`src/rtl/issue_scheduler_pkg.sv`:
```
// Shared types and defaults for the issue scheduler.
// The ROB depth comes from the `RobDepth macro; it defaults to 16 when the macro is not defined.
`ifndef RobDepth
`define RobDepth 16
`endif

package issue_scheduler_pkg;

  localparam int DEPTH_DEF     = 8;
  localparam int ROB_DEPTH_DEF = `RobDepth;
  localparam int ROB_W         = $clog2(ROB_DEPTH_DEF);

  typedef struct packed {
    logic             valid;
    logic [ROB_W-1:0] rob_id;
    logic             rs1_wait;
    logic [ROB_W-1:0] rs1_tag;
    logic             rs2_wait;
    logic [ROB_W-1:0] rs2_tag;
  } sched_entry_t;

  function automatic logic bc_match(input logic [ROB_W-1:0] tag, input logic bc_v,
                                    input logic [ROB_W-1:0] bc_id);
    return bc_v && (tag == bc_id);
  endfunction

endpackage

```
`src/rtl/issue_scheduler_oldest_ready_sel.sv`:
```
// Age matrix for the scheduler: older_q[i][j]=1 means entry j is older than entry i.
// Produces the one-hot select of the oldest ready entry.
module issue_scheduler_oldest_ready_sel #(
  parameter int DEPTH = 8,
  parameter int ENT   = $clog2(DEPTH)
) (
  input  logic             clk,
  input  logic             clear,
  input  logic [DEPTH-1:0] valid_vec,
  input  logic [DEPTH-1:0] ready_vec,
  input  logic             alloc_en,
  input  logic [ENT-1:0]   alloc_idx,
  input  logic             free_en,
  output logic [DEPTH-1:0] sel_oh,
  output logic             any_ready
);

  logic [DEPTH-1:0] older_q [DEPTH];
  logic [DEPTH-1:0] older_d [DEPTH];

  always_comb begin
    sel_oh    = '0;
    any_ready = |ready_vec;
    for (int i = 0; i < DEPTH; i++) begin
      sel_oh[i] = ready_vec[i] && !(|(older_q[i] & ready_vec));
    end
  end

  // New row records every live entry as older; the freed column is then cleared everywhere.
  always_comb begin
    for (int i = 0; i < DEPTH; i++) begin
      older_d[i] = older_q[i];
      if (alloc_en && (alloc_idx == ENT'(i))) older_d[i] = valid_vec;
      if (free_en) older_d[i] = older_d[i] & ~sel_oh;
    end
  end

  always_ff @(posedge clk) begin
    for (int i = 0; i < DEPTH; i++) begin
      if (clear) older_q[i] <= '0;
      else       older_q[i] <= older_d[i];
    end
  end

endmodule

```
`src/rtl/issue_scheduler.sv`:
```
// Reservation-station scheduler: holds dispatched ops, wakes operands on broadcasts, issues oldest ready.
// Optional feature macro: ISSUE_SCHED_COMMIT_WAKEUP_EN (commit broadcast also wakes operands).
module issue_scheduler
  import issue_scheduler_pkg::*;
#(
  parameter  int DEPTH     = DEPTH_DEF,
  parameter  int ROB_DEPTH = ROB_DEPTH_DEF,
  localparam int ROB       = $clog2(ROB_DEPTH),
  localparam int ENT       = $clog2(DEPTH)
) (
  input  logic           clk,
  input  logic           reset,
  input  logic           flush,
  input  logic           disp_e_,
  input  logic [ROB-1:0] disp_rob_id,
  input  logic           disp_rs1_wait,
  input  logic [ROB-1:0] disp_rs1_tag,
  input  logic           disp_rs2_wait,
  input  logic [ROB-1:0] disp_rs2_tag,
  output logic           disp_busy,
  input  logic           wb_e_,
  input  logic [ROB-1:0] wb_rob_id,
  input  logic           commit_e_,
  input  logic [ROB-1:0] commit_rob_id,
  output logic           issue_e_,
  output logic [ROB-1:0] issue_rob_id,
  input  logic           issue_stall
);

  sched_entry_t     ent_q [DEPTH];
  sched_entry_t     ent_d [DEPTH];
  logic [DEPTH-1:0] valid_vec, ready_vec, sel_oh;
  logic             any_ready, fire, alloc_en, has_free;
  logic             disp_busy_q, disp_busy_d;
  logic [ENT-1:0]   alloc_idx;
  logic             wb_v, cm_v;
  logic [ROB-1:0]   cm_id;

  assign wb_v = !wb_e_;

`ifdef ISSUE_SCHED_COMMIT_WAKEUP_EN
  assign cm_v  = !commit_e_;
  assign cm_id = commit_rob_id;
`else
  logic unused_commit;
  assign unused_commit = ^{commit_e_, commit_rob_id};
  assign cm_v  = 1'b0;
  assign cm_id = '0;
`endif

  always_comb begin
    valid_vec = '0;
    ready_vec = '0;
    for (int i = 0; i < DEPTH; i++) begin
      valid_vec[i] = ent_q[i].valid;
      ready_vec[i] = ent_q[i].valid && !ent_q[i].rs1_wait && !ent_q[i].rs2_wait;
    end
  end

  // Lowest-index free slot; scanning downward lets the lowest index win.
  always_comb begin
    has_free  = 1'b0;
    alloc_idx = '0;
    for (int i = DEPTH - 1; i >= 0; i--) begin
      if (!valid_vec[i]) begin
        has_free  = 1'b1;
        alloc_idx = ENT'(i);
      end
    end
  end

  assign alloc_en = !disp_e_ && !disp_busy_q && has_free;
  assign fire     = any_ready && !issue_stall;

  issue_scheduler_oldest_ready_sel #(.DEPTH(DEPTH), .ENT(ENT)) u_sel (
    .clk       (clk),
    .clear     (reset || flush),
    .valid_vec (valid_vec),
    .ready_vec (ready_vec),
    .alloc_en  (alloc_en),
    .alloc_idx (alloc_idx),
    .free_en   (fire),
    .sel_oh    (sel_oh),
    .any_ready (any_ready)
  );

  always_comb begin
    issue_rob_id = '0;
    for (int i = 0; i < DEPTH; i++) begin
      if (sel_oh[i]) issue_rob_id = issue_rob_id | ent_q[i].rob_id;
    end
  end

  assign issue_e_  = !any_ready;
  assign disp_busy = disp_busy_q;

  always_comb begin
    disp_busy_d = 1'b1;
    for (int i = 0; i < DEPTH; i++) begin
      ent_d[i] = ent_q[i];
      if (ent_q[i].rs1_wait && (bc_match(ent_q[i].rs1_tag, wb_v, wb_rob_id) ||
                                bc_match(ent_q[i].rs1_tag, cm_v, cm_id)))
        ent_d[i].rs1_wait = 1'b0;
      if (ent_q[i].rs2_wait && (bc_match(ent_q[i].rs2_tag, wb_v, wb_rob_id) ||
                                bc_match(ent_q[i].rs2_tag, cm_v, cm_id)))
        ent_d[i].rs2_wait = 1'b0;
      if (fire && sel_oh[i]) ent_d[i].valid = 1'b0;
      // A tag broadcast in the dispatch cycle is captured as already available.
      if (alloc_en && (alloc_idx == ENT'(i))) begin
        ent_d[i].valid    = 1'b1;
        ent_d[i].rob_id   = disp_rob_id;
        ent_d[i].rs1_tag  = disp_rs1_tag;
        ent_d[i].rs2_tag  = disp_rs2_tag;
        ent_d[i].rs1_wait = disp_rs1_wait && !bc_match(disp_rs1_tag, wb_v, wb_rob_id)
                                          && !bc_match(disp_rs1_tag, cm_v, cm_id);
        ent_d[i].rs2_wait = disp_rs2_wait && !bc_match(disp_rs2_tag, wb_v, wb_rob_id)
                                          && !bc_match(disp_rs2_tag, cm_v, cm_id);
      end
      disp_busy_d = disp_busy_d && ent_d[i].valid;
    end
  end

  always_ff @(posedge clk) begin
    if (reset || flush) begin
      for (int i = 0; i < DEPTH; i++) ent_q[i] <= '0;
      disp_busy_q <= 1'b0;
    end else begin
      for (int i = 0; i < DEPTH; i++) ent_q[i] <= ent_d[i];
      disp_busy_q <= disp_busy_d;
    end
  end

  always_ff @(posedge clk) begin
    if (!reset && !flush && !disp_e_)
      assert (!disp_busy_q) else $warning("issue_scheduler: dispatch ignored while disp_busy");
  end

endmodule

```
`config.mk`:
```
export PLATFORM = ihp-sg13g2
export DESIGN_NAME = issue_scheduler
export DESIGN_NICKNAME = d
export VERILOG_FILES = /design/src/rtl/issue_scheduler_pkg.sv /design/src/rtl/issue_scheduler_oldest_ready_sel.sv /design/src/rtl/issue_scheduler.sv
export SDC_FILE = /design/constraint.sdc
export NUM_CORES = 1
export LEC_CHECK = 0
export BUFFER_PORTS_ARGS = -buffer_cell sg13g2_buf_2
export CAP_MARGIN = 20
export CORE_AREA = 18 18 204 188
export CTS_BUF_LIST = sg13g2_buf_16
export CTS_CLUSTER_DIAMETER = 80
export DETAILED_ROUTE_END_ITERATION = 12
export DIE_AREA = 0 0 222 206
export PLACE_DENSITY = 0.84
export SLEW_MARGIN = 25
export SYNTH_ARGS = -nofsm -noshare
export SYNTH_HDL_FRONTEND = slang
export SYNTH_SLANG_ARGS = --single-unit
export TNS_END_PERCENT = 10
```
`constraint.sdc`:
```
create_clock -name clk -period 1.6 [get_ports clk]
set_input_delay 0.08 -clock clk [delete_from_list [all_inputs] [get_ports clk]]
set_output_delay 0.08 -clock clk [all_outputs]
set_load 0.01 [all_outputs]
```
==> results.md, run 1 <==
- R2r endpoint: u_sel.older_q[0][7]
- Slowest-stage cell, CP: nand4_1
- All-Layer GR Usage: 0.110
- Type of the worst setup path: reg -> out
- Clock share of power: 0.480
- CP dominant cell by count: a22oi_1
- Hold_ws: 0.0274 ns
- Initial Utilization: 0.544
- Total Wirelength: 37300 um
- Reg2reg start: ent_q[0][34]
- Crit path time final: 1.68 ns
- Type of origin of the critical path: register
- Final Max Slew Viols: 0
- Vias in the first global route: 7977
- Total power: 12.8 mW
- Metal3 Use GR: 0.168
- WP buf/inv: 2
- First-pass GRT wire length: 57200 um
- CP endpoint: issue_rob_id[1]
- Die X: 222 um
- WP depth: 8
- Worst-Margin Slew: 0.488 ns
- Psw: 1.98 mW
- Clock-pin slew of the registers on the worst-case setup and hold paths: 0.02 ns
- Max Root-Sink Buffers: 3
- Switching share of power: 0.154
- Hold-fix buffers at CTS: 0
- Data arrival time of the worst path: 1.60 ns
- HPWL Detailed: 26600 um
- PortBufs: 29
- # IOs: 35
- CTS buffer count: 49
- CP delay by family, top: simple AND/OR/NAND/NOR gates
- # DRC: 0
- Nets: 1355
- Top post-synthesis cells by area: dfrbpq_1 (54%), nand2_1 (12%), a21oi_1 (9.7%)
- CTS H-tree depth: 5
- Clock Skews: 0.00756 ns
- Layout area overhead: 24.6%
- Die H: 206 um
- Largest area contributor in the netlist: dfrbpq_1
- Post-route ant nets: 0
- Tapcell count: 0
- Final Hold Fails: 0
- Final Non-Filler Cells: 1331
- Clk root buf: buf_16
- Pint: 10.8 mW
- Syn. warnings: 1
- Initial DRC count: 587
- Share of layout cells above drive strength 1: 0.110
- Worst R2R Setup Slack: -0.08 ns
- Ant. Diodes: 0
- Core Footprint: 0.0309 mm2
- Global Route Metal2 Usage: 0.277
- Pre-antenna DRT Iters: 4
- Post-synth top area share: 0.539
- Worst IR Drop VDD: 9.92 mV
- Congestion Overflow GR: 0
- Grt peak-use layer: Metal2
- Endpoint class of the critical path: primary output
- Later-pin clock latency in the skew report: 0.29 ns
- Static leakage: 770 nW
- Setup slack after layout: -0.0844 ns
- Post-Place Setup Slack: 0.0254 ns
- CP Data Required Time: 1.52 ns
- Max incr delay on CP: 0.24 ns
- Library cells used by synthesis: 31
- Register share of total power: 0.491
- Fmax: 0.594 GHz
- Cells after synthesis: 1036
- Wirelength per Cell: 28.0 um
- Failing checks: max-fanout violations, negative setup slack
- Register area share after synthesis: 0.539
- Comb pwr share: 0.029
- Max-fanout violation count: 1
- Crit share post-route: 1.05
- WHS Path Cells: 3
- Post-Synthesis Mean Instance Area: 16.2 um2
- Via count: 8160
- Post-Syn Area: 0.0168 mm2
- #FFs+latches synth: 185
- Die area: 0.0457 mm2
- R2r worst-path depth: 10
- RSZ-0062 raised after global routing: true
- GRT Metal4 Usage: 0.00449
- Crit path cell chain: nor2_2 > and2_2 > a22oi_1 > and4_2 > buf_4 > a22oi_1 > nand4_1 > buf_2
- Core Rows: 44
- Initial antenna violation count: 0
- Status: finished with violations
- Vias per Instance: 6.13
- Max-Cap Viols: 0
- Hold Path Class: in -> reg
- CTS sink count: 185
- Placed Cells incl. Taps: 1264
- Power per cell area: 612 mW/mm2
- CP Launch Point: ent_q[0][54]
- Largest net degree at the start of global routing: 17
- Worst relative slew slack: 0.805
- # fillers: 1376
- CTS tree: built
- GPL Wtd Cong: 0.462
- Setup-failing EPs final: 48
- Worst-path fanout max: 8
power by group through the flow:
| stage | clock network, mW | logic [mW] | registers [mW] |
|---|---|---|---|
| floorplan | 0 | 0.234 | 6.34 |
| global placement | 0 | 0.338 | 6.34 |
| detailed placement | 0 | 0.343 | 6.34 |
| CTS | 6.17 | 0.349 | 6.30 |
| global route | 6.35 | 0.406 | 6.30 |
| finish | 6.15 | 0.369 | 6.30 |
registers in the layout (all words and copies together) (netlist names):
register and flops:
ent_q 120, u_sel.older_q 64, disp_busy 1
cell usage after synthesis (all sizes together):
cell    count
nor3        5
tiehi       1
o21ai       4
nand2b      3
nand2     270
nand4      22
inv        36
or2         1
a21o        8
nand3      22
and3       12
xnor2      54
and2       12
and4       10
nor2       29
nor4        3
dfrbpq    185
a21oi     180
a22oi      42
nor2b       2
buf       107
xor2       18
a221oi      3
nand3b      7
cells by family after synthesis:
group,after synthesis,synth area share
other,1,0.000432
AO/OA/AOI/OAI,237,0.135
buffers and inverters,143,0.0683
XOR/XNOR,72,0.0622
flip-flops,185,0.539
AND/OR/NAND/NOR,398,0.194
tightest hold or removal path: stages:
cell and delay [ns]:
buf_2 0.10, nand2_1 0.04, a21oi_1 0.05
cells in the final DEF (no fill, tap or decap), types with 7 or more instances in the layout:
cell type  Yosys  layout
a21oi_1      179     176
a22oi_1       42      42
and2_1        12       8
and3_1        12      11
and4_2         0       8
buf_1         76     102
buf_16         0      49
buf_2         16      48
dfrbpq_1     185     183
inv_1         36      42
nand2_1      269     268
nand3_1       22      22
nand3b_1       7       7
nand4_1       22      22
nor2_1        27      21
nor2_2         2       8
tiehi          1     185
xnor2_1       54      54
xor2_1        18      18
metal layers:
metal   wire, um  vias to the layer above
Metal3     15900                      404
Metal5       125                        -
Metal1         -                     3990
Metal2     18600                     3751
Metal4      2710                       15
timing repair:
item                       CTS  global route
setup endpoints to repair   11            73
pin swaps                   19            13
setup buffers                7             6
resized for setup           23            15
stage by stage:
step	utilization	cell area (um2)	setup TNS (ns)
final	0.677	20900	-1.37
after global routing	0.677	20900	-4.20
after CTS	0.675	20900	-0.368
after detailed placement	0.598	18500	0
after global placement	0.598	18500	0
after floorplan	-	18100	0
how the worst min path moves through the flow:
stage,slack [ns],endpoint,startpoint
finish,0.03,ent_q[0][73],disp_rob_id[3]
global route,0.02,ent_q[0][73],disp_rob_id[3]
CTS,0.01,ent_q[0][42],disp_rob_id[2]
detailed placement,0.27,u_sel.older_q[1][13],u_sel.older_q[1][13]
global placement,0.27,u_sel.older_q[1][13],u_sel.older_q[1][13]
floorplan,0.23,ent_q[0][89],flush
final cells by class:
type	count	area, um2	share of cell area
inverter	36	198	0.00945
tie	185	1340	0.0642
clock buffer	49	2220	0.106
multi-input combinational	707	6660	0.318
sequential	185	9070	0.433
timing repair buffer	162	1400	0.0671
clock inverter	7	38.1	0.00182
(Power assumes the default switching activity.)
==> inputs of run 2 (changes only) <==
Settings changed: CELL_PAD_IN_SITES_DETAIL_PLACEMENT set to 2, CELL_PAD_IN_SITES_GLOBAL_PLACEMENT set to 2, CORE_AREA 18 18 204 188 to 18 18 230 212, DIE_AREA 0 0 222 206 to 0 0 248 230, PLACE_DENSITY 0.84 to 0.92.
==> run 2 against run 1 <==
The run still ends with max-fanout violations, negative setup slack unresolved. Register-to-register slack worse by 0.13 ns. Sequential power about the same. Clock-buffer cell count did not move. Global-route usage up 4.3 points. Combinational power increased by 34%. Sequential cell count did not move. Worst setup slack got worse by 0.19 ns. First-iteration DRC count up 110%. Final cell count is 4.7% higher. Die area grew 25%. Sequential share of layout area down 1.7 points. Critical path type unchanged. Critical endpoint is now issue_rob_id[2]. Highest routed layer unchanged.
==> results.md, run 2 (synthesis results as in run 1) <==
- Static leakage: 1310 nW
- Later-pin clock latency in the skew report: 0.32 ns
- Crit share post-route: 1.17
- Post-Place Setup Slack: -0.127 ns
- Die H: 230 um
- Placed Area: 0.0187 mm2
- Hold Path Class: in -> reg
- CP dominant cell by count: a22oi_1
- Clock-pin slew of the registers on the worst-case setup and hold paths: 0.03 ns
- Core Rows: 51
- CTS sink count: 185
- Ant. Diodes: 0
- Max-Cap Viols: 0
- Setup slack after layout: -0.271 ns
- Total power: 13.3 mW
- Hold path startpoint: disp_rob_id[3]
- # IOs: 35
- Final Hold Fails: 0
- Slowest-stage cell, CP: dfrbpq_1
- DR WL Metal3: 27100 um
- WP buf/inv: 2
- Type of origin of the critical path: register
- Status: finished with violations
- CP Launch Point: ent_q[0][104]
- CP Data Required Time: 1.52 ns
- Wirelength per Cell: 50.3 um
- Core Footprint: 0.0408 mm2
- Max reg flops: 120
- Hold Path End: ent_q[0][73]
- Die area: 0.0570 mm2
- Initial antenna violation count: 0
- Setup TNS: -1.37 ns
- Initial Utilization: 0.412
- Data arrival time of the worst path: 1.79 ns
- Crit path cell chain: and2_2 > a22oi_1 > and4_2 > a22oi_1 > nand4_1 > buf_4 > buf_8
- Worst R2R Setup Slack: -0.21 ns
- Endpoint class of the critical path: primary output
- Commonest cells after routing, fill and taps aside: nand2_1 (268), tiehi (185), dfrbpq_1 (180)
- R2r worst-path depth: 19
- # DRC: 0
- Crit path time final: 1.87 ns
- RSZ-0062 raised after global routing: true
- Top Layer Used: Metal5
- Hold-fix buffers at CTS: 0
- Worst IR Drop VDD: 15.8 mV
- Congestion Overflow GR: 0
- CTS H-tree depth: 5
- Total Wirelength: 70100 um
- First-pass GRT wire length: 93100 um
- CTS tree: built
- HPWL Detailed: 33700 um
- Failing checks: max-fanout violations, negative setup slack
- Pre-antenna DRT Iters: 5
- Final Max Slew Viols: 0
- Length of routed wiring on Metal2: 35800 um
- Max-fanout violation count: 1
- Commonest non-fill, non-tap cell in the layout: nand2_1
- Share of layout cells above drive strength 1: 0.145
- Reg2reg start: ent_q[0][74]
- Vias in the first global route: 9958
- CTS buffer count: 49
- Reg with most FFs: ent_q
- Max incr delay on CP: 0.28 ns
- Layout area overhead: 29.8%
- Initial DRC count: 1215
- Nets: 1417
- Type of the worst setup path: reg -> out
- Vias per Instance: 7.28
- Setup-failing EPs final: 10
- Clk root buf: buf_16
- CP delay by family, top: simple AND/OR/NAND/NOR gates
- Max Root-Sink Buffers: 3
- R2r endpoint: disp_busy
- Clock Skews: 0.0358 ns
- GPL Wtd Cong: 0.480
- Die X: 248 um
- # fillers: 2458
- Fmax: 0.534 GHz
- All-Layer GR Usage: 0.153
- WL Metal4: 7040 um
- Fin area: 0.0218 mm2
- WHS Path Cells: 3
- Power per cell area: 612 mW/mm2
- Post-route ant nets: 0
- Via count: 10100
- Worst-Margin Slew: 0.533 ns
- Tapcell count: 0
- Worst relative slew slack: 0.788
- Worst-path fanout max: 8
- Largest net degree at the start of global routing: 17
- PortBufs: 29
## run 2: changes by cell type in the layout (fill, tap and decap cells not counted), sizes merged
| cell | delta |
|---|---|
| buf | +62 |
## run 2: repair_timing
item	4_1_cts	5_1_grt
gates resized for setup	46	52
setup endpoints to repair	106	152
pin swaps	28	24
setup buffers	35	21
## run 2: metal layers
metal	global-route usage	up-vias
Metal3	0.205	731
Metal4	0.0180	12
Metal1	-	4115
Metal2	0.417	5280
Metal5	0	-
## run 2: worst max-delay path by stage
stage / end / cells after the start
after detailed placement: u_sel.older_q[0][31] / 9
after global routing: issue_rob_id[0] / 8
final: issue_rob_id[2] / 7
after CTS: issue_rob_id[2] / 11
after floorplan: disp_busy / 9
after global placement: issue_rob_id[2] / 9
## run 2: per-stage QoR
| step | std cells | hold WS, ns | utilization |
|---|---|---|---|
| floorplan | 1220 | 0.227 | - |
| global placement | 1288 | 0.266 | 0.459 |
| detailed placement | 1288 | 0.272 | 0.459 |
| CTS | 1378 | 0.00418 | 0.525 |
| global route | 1393 | -0.0854 | 0.534 |
| finish | 1393 | 0.0193 | 0.534 |
## run 2: power breakdown
part / total, mW / switching [mW] / internal (mW)
Sequential: 6.30 / 0.0102 / 6.29
Clock: 6.54 / 2.08 / 4.46
Combinational: 0.495 / 0.374 / 0.121
## run 2: area by class of cell
type                    count  area, um2  share of cell area
clock buffers              49       2220               0.102
clock inverters             7       38.1             0.00175
inverters                  36        200             0.00916
multi-input cells         707       6740               0.309
flip-flops and latches    185       9070               0.416
tie cells                 185       1340              0.0616
repair buffers            224       2190               0.100
## run 2: worst min-delay path: cells and delay by family
kind                   cells  cell delay (ns)
buffers and inverters      1             0.12
AND/OR/NAND/NOR            1             0.05
AO/OA/AOI/OAI              1             0.05
==> inputs of run 3 (changes only) <==
Settings changed: CORE_AREA 18 18 230 212 to 18 18 228 210, CTS_BUF_LIST sg13g2_buf_16 to sg13g2_buf_2, DIE_AREA 0 0 248 230 to 0 0 246 228, PLACE_DENSITY 0.92 to 0.93.
==> run 3 against run 2 <==
The run still ends with max-fanout violations, negative setup slack unresolved. Sequential cell count unchanged. Die area down 1.7%. Non-clock buffer count down 2. First-iteration DRC count down 18%. Combinational power down 2%. Total power down 35%. Clock-buffer cell count unchanged.
==> results.md, run 3 (synthesis results as in run 1) <==
- Status: finished with violations
- Failing checks: max-fanout violations, negative setup slack
- Total power: 8.64 mW
- RSZ-0062 raised after global routing: true
- WHS Path Cells: 4
- Core Footprint: 0.0396 mm2
- Later-pin clock latency in the skew report: 0.51 ns
- Max reg flops: 120
- CTS sink count: 185
- GPL Wtd Cong: 0.472
- Tapcell count: 0
- Type of the worst setup path: reg -> out
- Ant. Diodes: 0
- Initial DRC count: 1000
- Layout area overhead: 19.4%
- Initial Utilization: 0.424
- Metal3 Use GR: 0.188
- GRT Metal4 Usage: 0.00978
- Worst relative slew slack: 0.722
- Initial antenna violation count: 0
- Crit share post-route: 1.32
- Psw: 1.69 mW
- Hold_ws: 0.0322 ns
- Hold Path Class: in -> reg
- # DRC: 0
- Worst R2R Setup Slack: -0.15 ns
- Placed Cells incl. Taps: 1277
- CTS H-tree depth: 5
- Commonest cells after routing, fill and taps aside: nand2_1 (268), tiehi (185), dfrbpq_1 (172)
- Total Wirelength: 62200 um
- Crit path time final: 2.12 ns
- Max-fanout violation count: 1
- Clock-pin slew of the registers on the worst-case setup and hold paths: 0.09 ns
- R2r endpoint: disp_busy
- Vias per Instance: 6.98
- Wirelength per Cell: 44.7 um
- CTS buffer count: 49
- PortBufs: 29
- Hold Path End: ent_q[0][92]
- Grt peak-use layer: Metal2
- Reg2reg start: ent_q[0][19]
- CP Data Required Time: 1.52 ns
- Max-Cap Viols: 0
- Vias in the first global route: 9536
- Pre-antenna DRT Iters: 7
- All-Layer GR Usage: 0.134
- Share of layout cells above drive strength 1: 0.143
- Die H: 228 um
- Max Root-Sink Buffers: 3
- # IOs: 35
- # fillers: 2514
- Register share of total power: 0.717
- Die area: 0.0561 mm2
- Clock Skews: 0.0560 ns
- Final Max Slew Viols: 0
- Hold path startpoint: disp_rs2_tag[2]
- Final Non-Filler Cells: 1391
- Nets: 1415
- First-pass GRT wire length: 82800 um
- Switching share of power: 0.196
- Global Route Metal2 Usage: 0.361
- Core Rows: 50
- Type of origin of the critical path: register
- Commonest non-fill, non-tap cell in the layout: nand2_1
- Fin util: 0.506
- Static leakage: 1290 nW
- Final Hold Fails: 0
- HPWL Detailed: 33200 um
- Post-route ant nets: 0
- Worst IR Drop VDD: 6.19 mV
- Setup-failing EPs final: 74
- Data arrival time of the worst path: 2.04 ns
- R2r worst-path depth: 11
- Congestion Overflow GR: 0
- Worst-path fanout max: 5
- Power per cell area: 431 mW/mm2
- Reg with most FFs: ent_q
- Clock share of power: 0.226
- Post-Place Setup Slack: -0.115 ns
- Largest net degree at the start of global routing: 17
- CTS tree: built
- Die X: 246 um
- Via count: 9712
- Worst-Margin Slew: 0.698 ns
- Comb pwr share: 0.056
- Pint: 6.94 mW
- Fmax: 0.472 GHz
- Endpoint class of the critical path: primary output
- Clk root buf: buf_2
- Setup slack after layout: -0.519 ns
[run 3: cell types whose count changed in the layout (fill, tap and decap cells not counted), sizes merged]
cell	delta
buf	-12
dlygate4sd3	+10
[run 3: metrics by stage]
stage / TNS, ns / area [um2]
finish: -4.00 / 20100
global route: -7.63 / 20100
CTS: -1.21 / 19700
detailed placement: -2.22 / 18600
global placement: -0.0436 / 18600
floorplan: 0 / 18100
[run 3: cell type report]
cell class	instances	area, um2	area share
repair buffers	222	2180	0.109
tie cells	185	1340	0.0669
clock buffers	49	445	0.0222
inverters	36	201	0.0100
multi-input cells	707	6760	0.337
flip-flops and latches	185	9090	0.453
clock inverters	7	38.1	0.00190
[run 3: worst max-delay path: stages, from the launching register on]
cell and delay [ns]:
dfrbpq_1 0.25, nor2_2 0.13, and2_2 0.17, buf_2 0.12, a22oi_1 0.08, and4_2 0.18, a22oi_1 0.18, nand4_1 0.22
buf_2 0.15, buf_8 0.08
[run 3: worst max-delay path by stage]
stage | startpoint | cells past startpoint | to
2_1_floorplan | disp_busy | 9 | disp_busy
3_3_place_gp | ent_q[0][79] | 10 | issue_rob_id[2]
3_5_place_dp | ent_q[0][84] | 10 | issue_rob_id[2]
4_1_cts | ent_q[0][84] | 9 | issue_rob_id[2]
5_1_grt | ent_q[0][114] | 9 | issue_rob_id[2]
6_report | ent_q[0][114] | 9 | issue_rob_id[1]
[run 3: what timing repair did]
action	4_1_cts	5_1_grt
gates resized for setup	49	40
hold endpoints to repair	44	2
setup buffers	29	21
hold buffers	9	1
pin swaps	35	30
gates cloned	0	0
setup endpoints to repair	78	158
[run 3: power by group through the flow]
stage | sequential (mW) | combinational (mW) | clock [mW]
finish | 6.20 | 0.487 | 1.95
global route | 6.18 | 0.517 | 2.09
detailed placement | 6.34 | 0.378 | 0
CTS | 6.21 | 0.412 | 1.77
floorplan | 6.34 | 0.234 | 0
global placement | 6.34 | 0.366 | 0
[run 3: layer usage]
metal / up-vias / routed length [um] / share of wire
Metal5: - / 103 / 0.0017
Metal2: 5023 / 32100 / 0.52
Metal1: 4094 / - / -
Metal3: 581 / 24600 / 0.40
Metal4: 14 / 5410 / 0.087
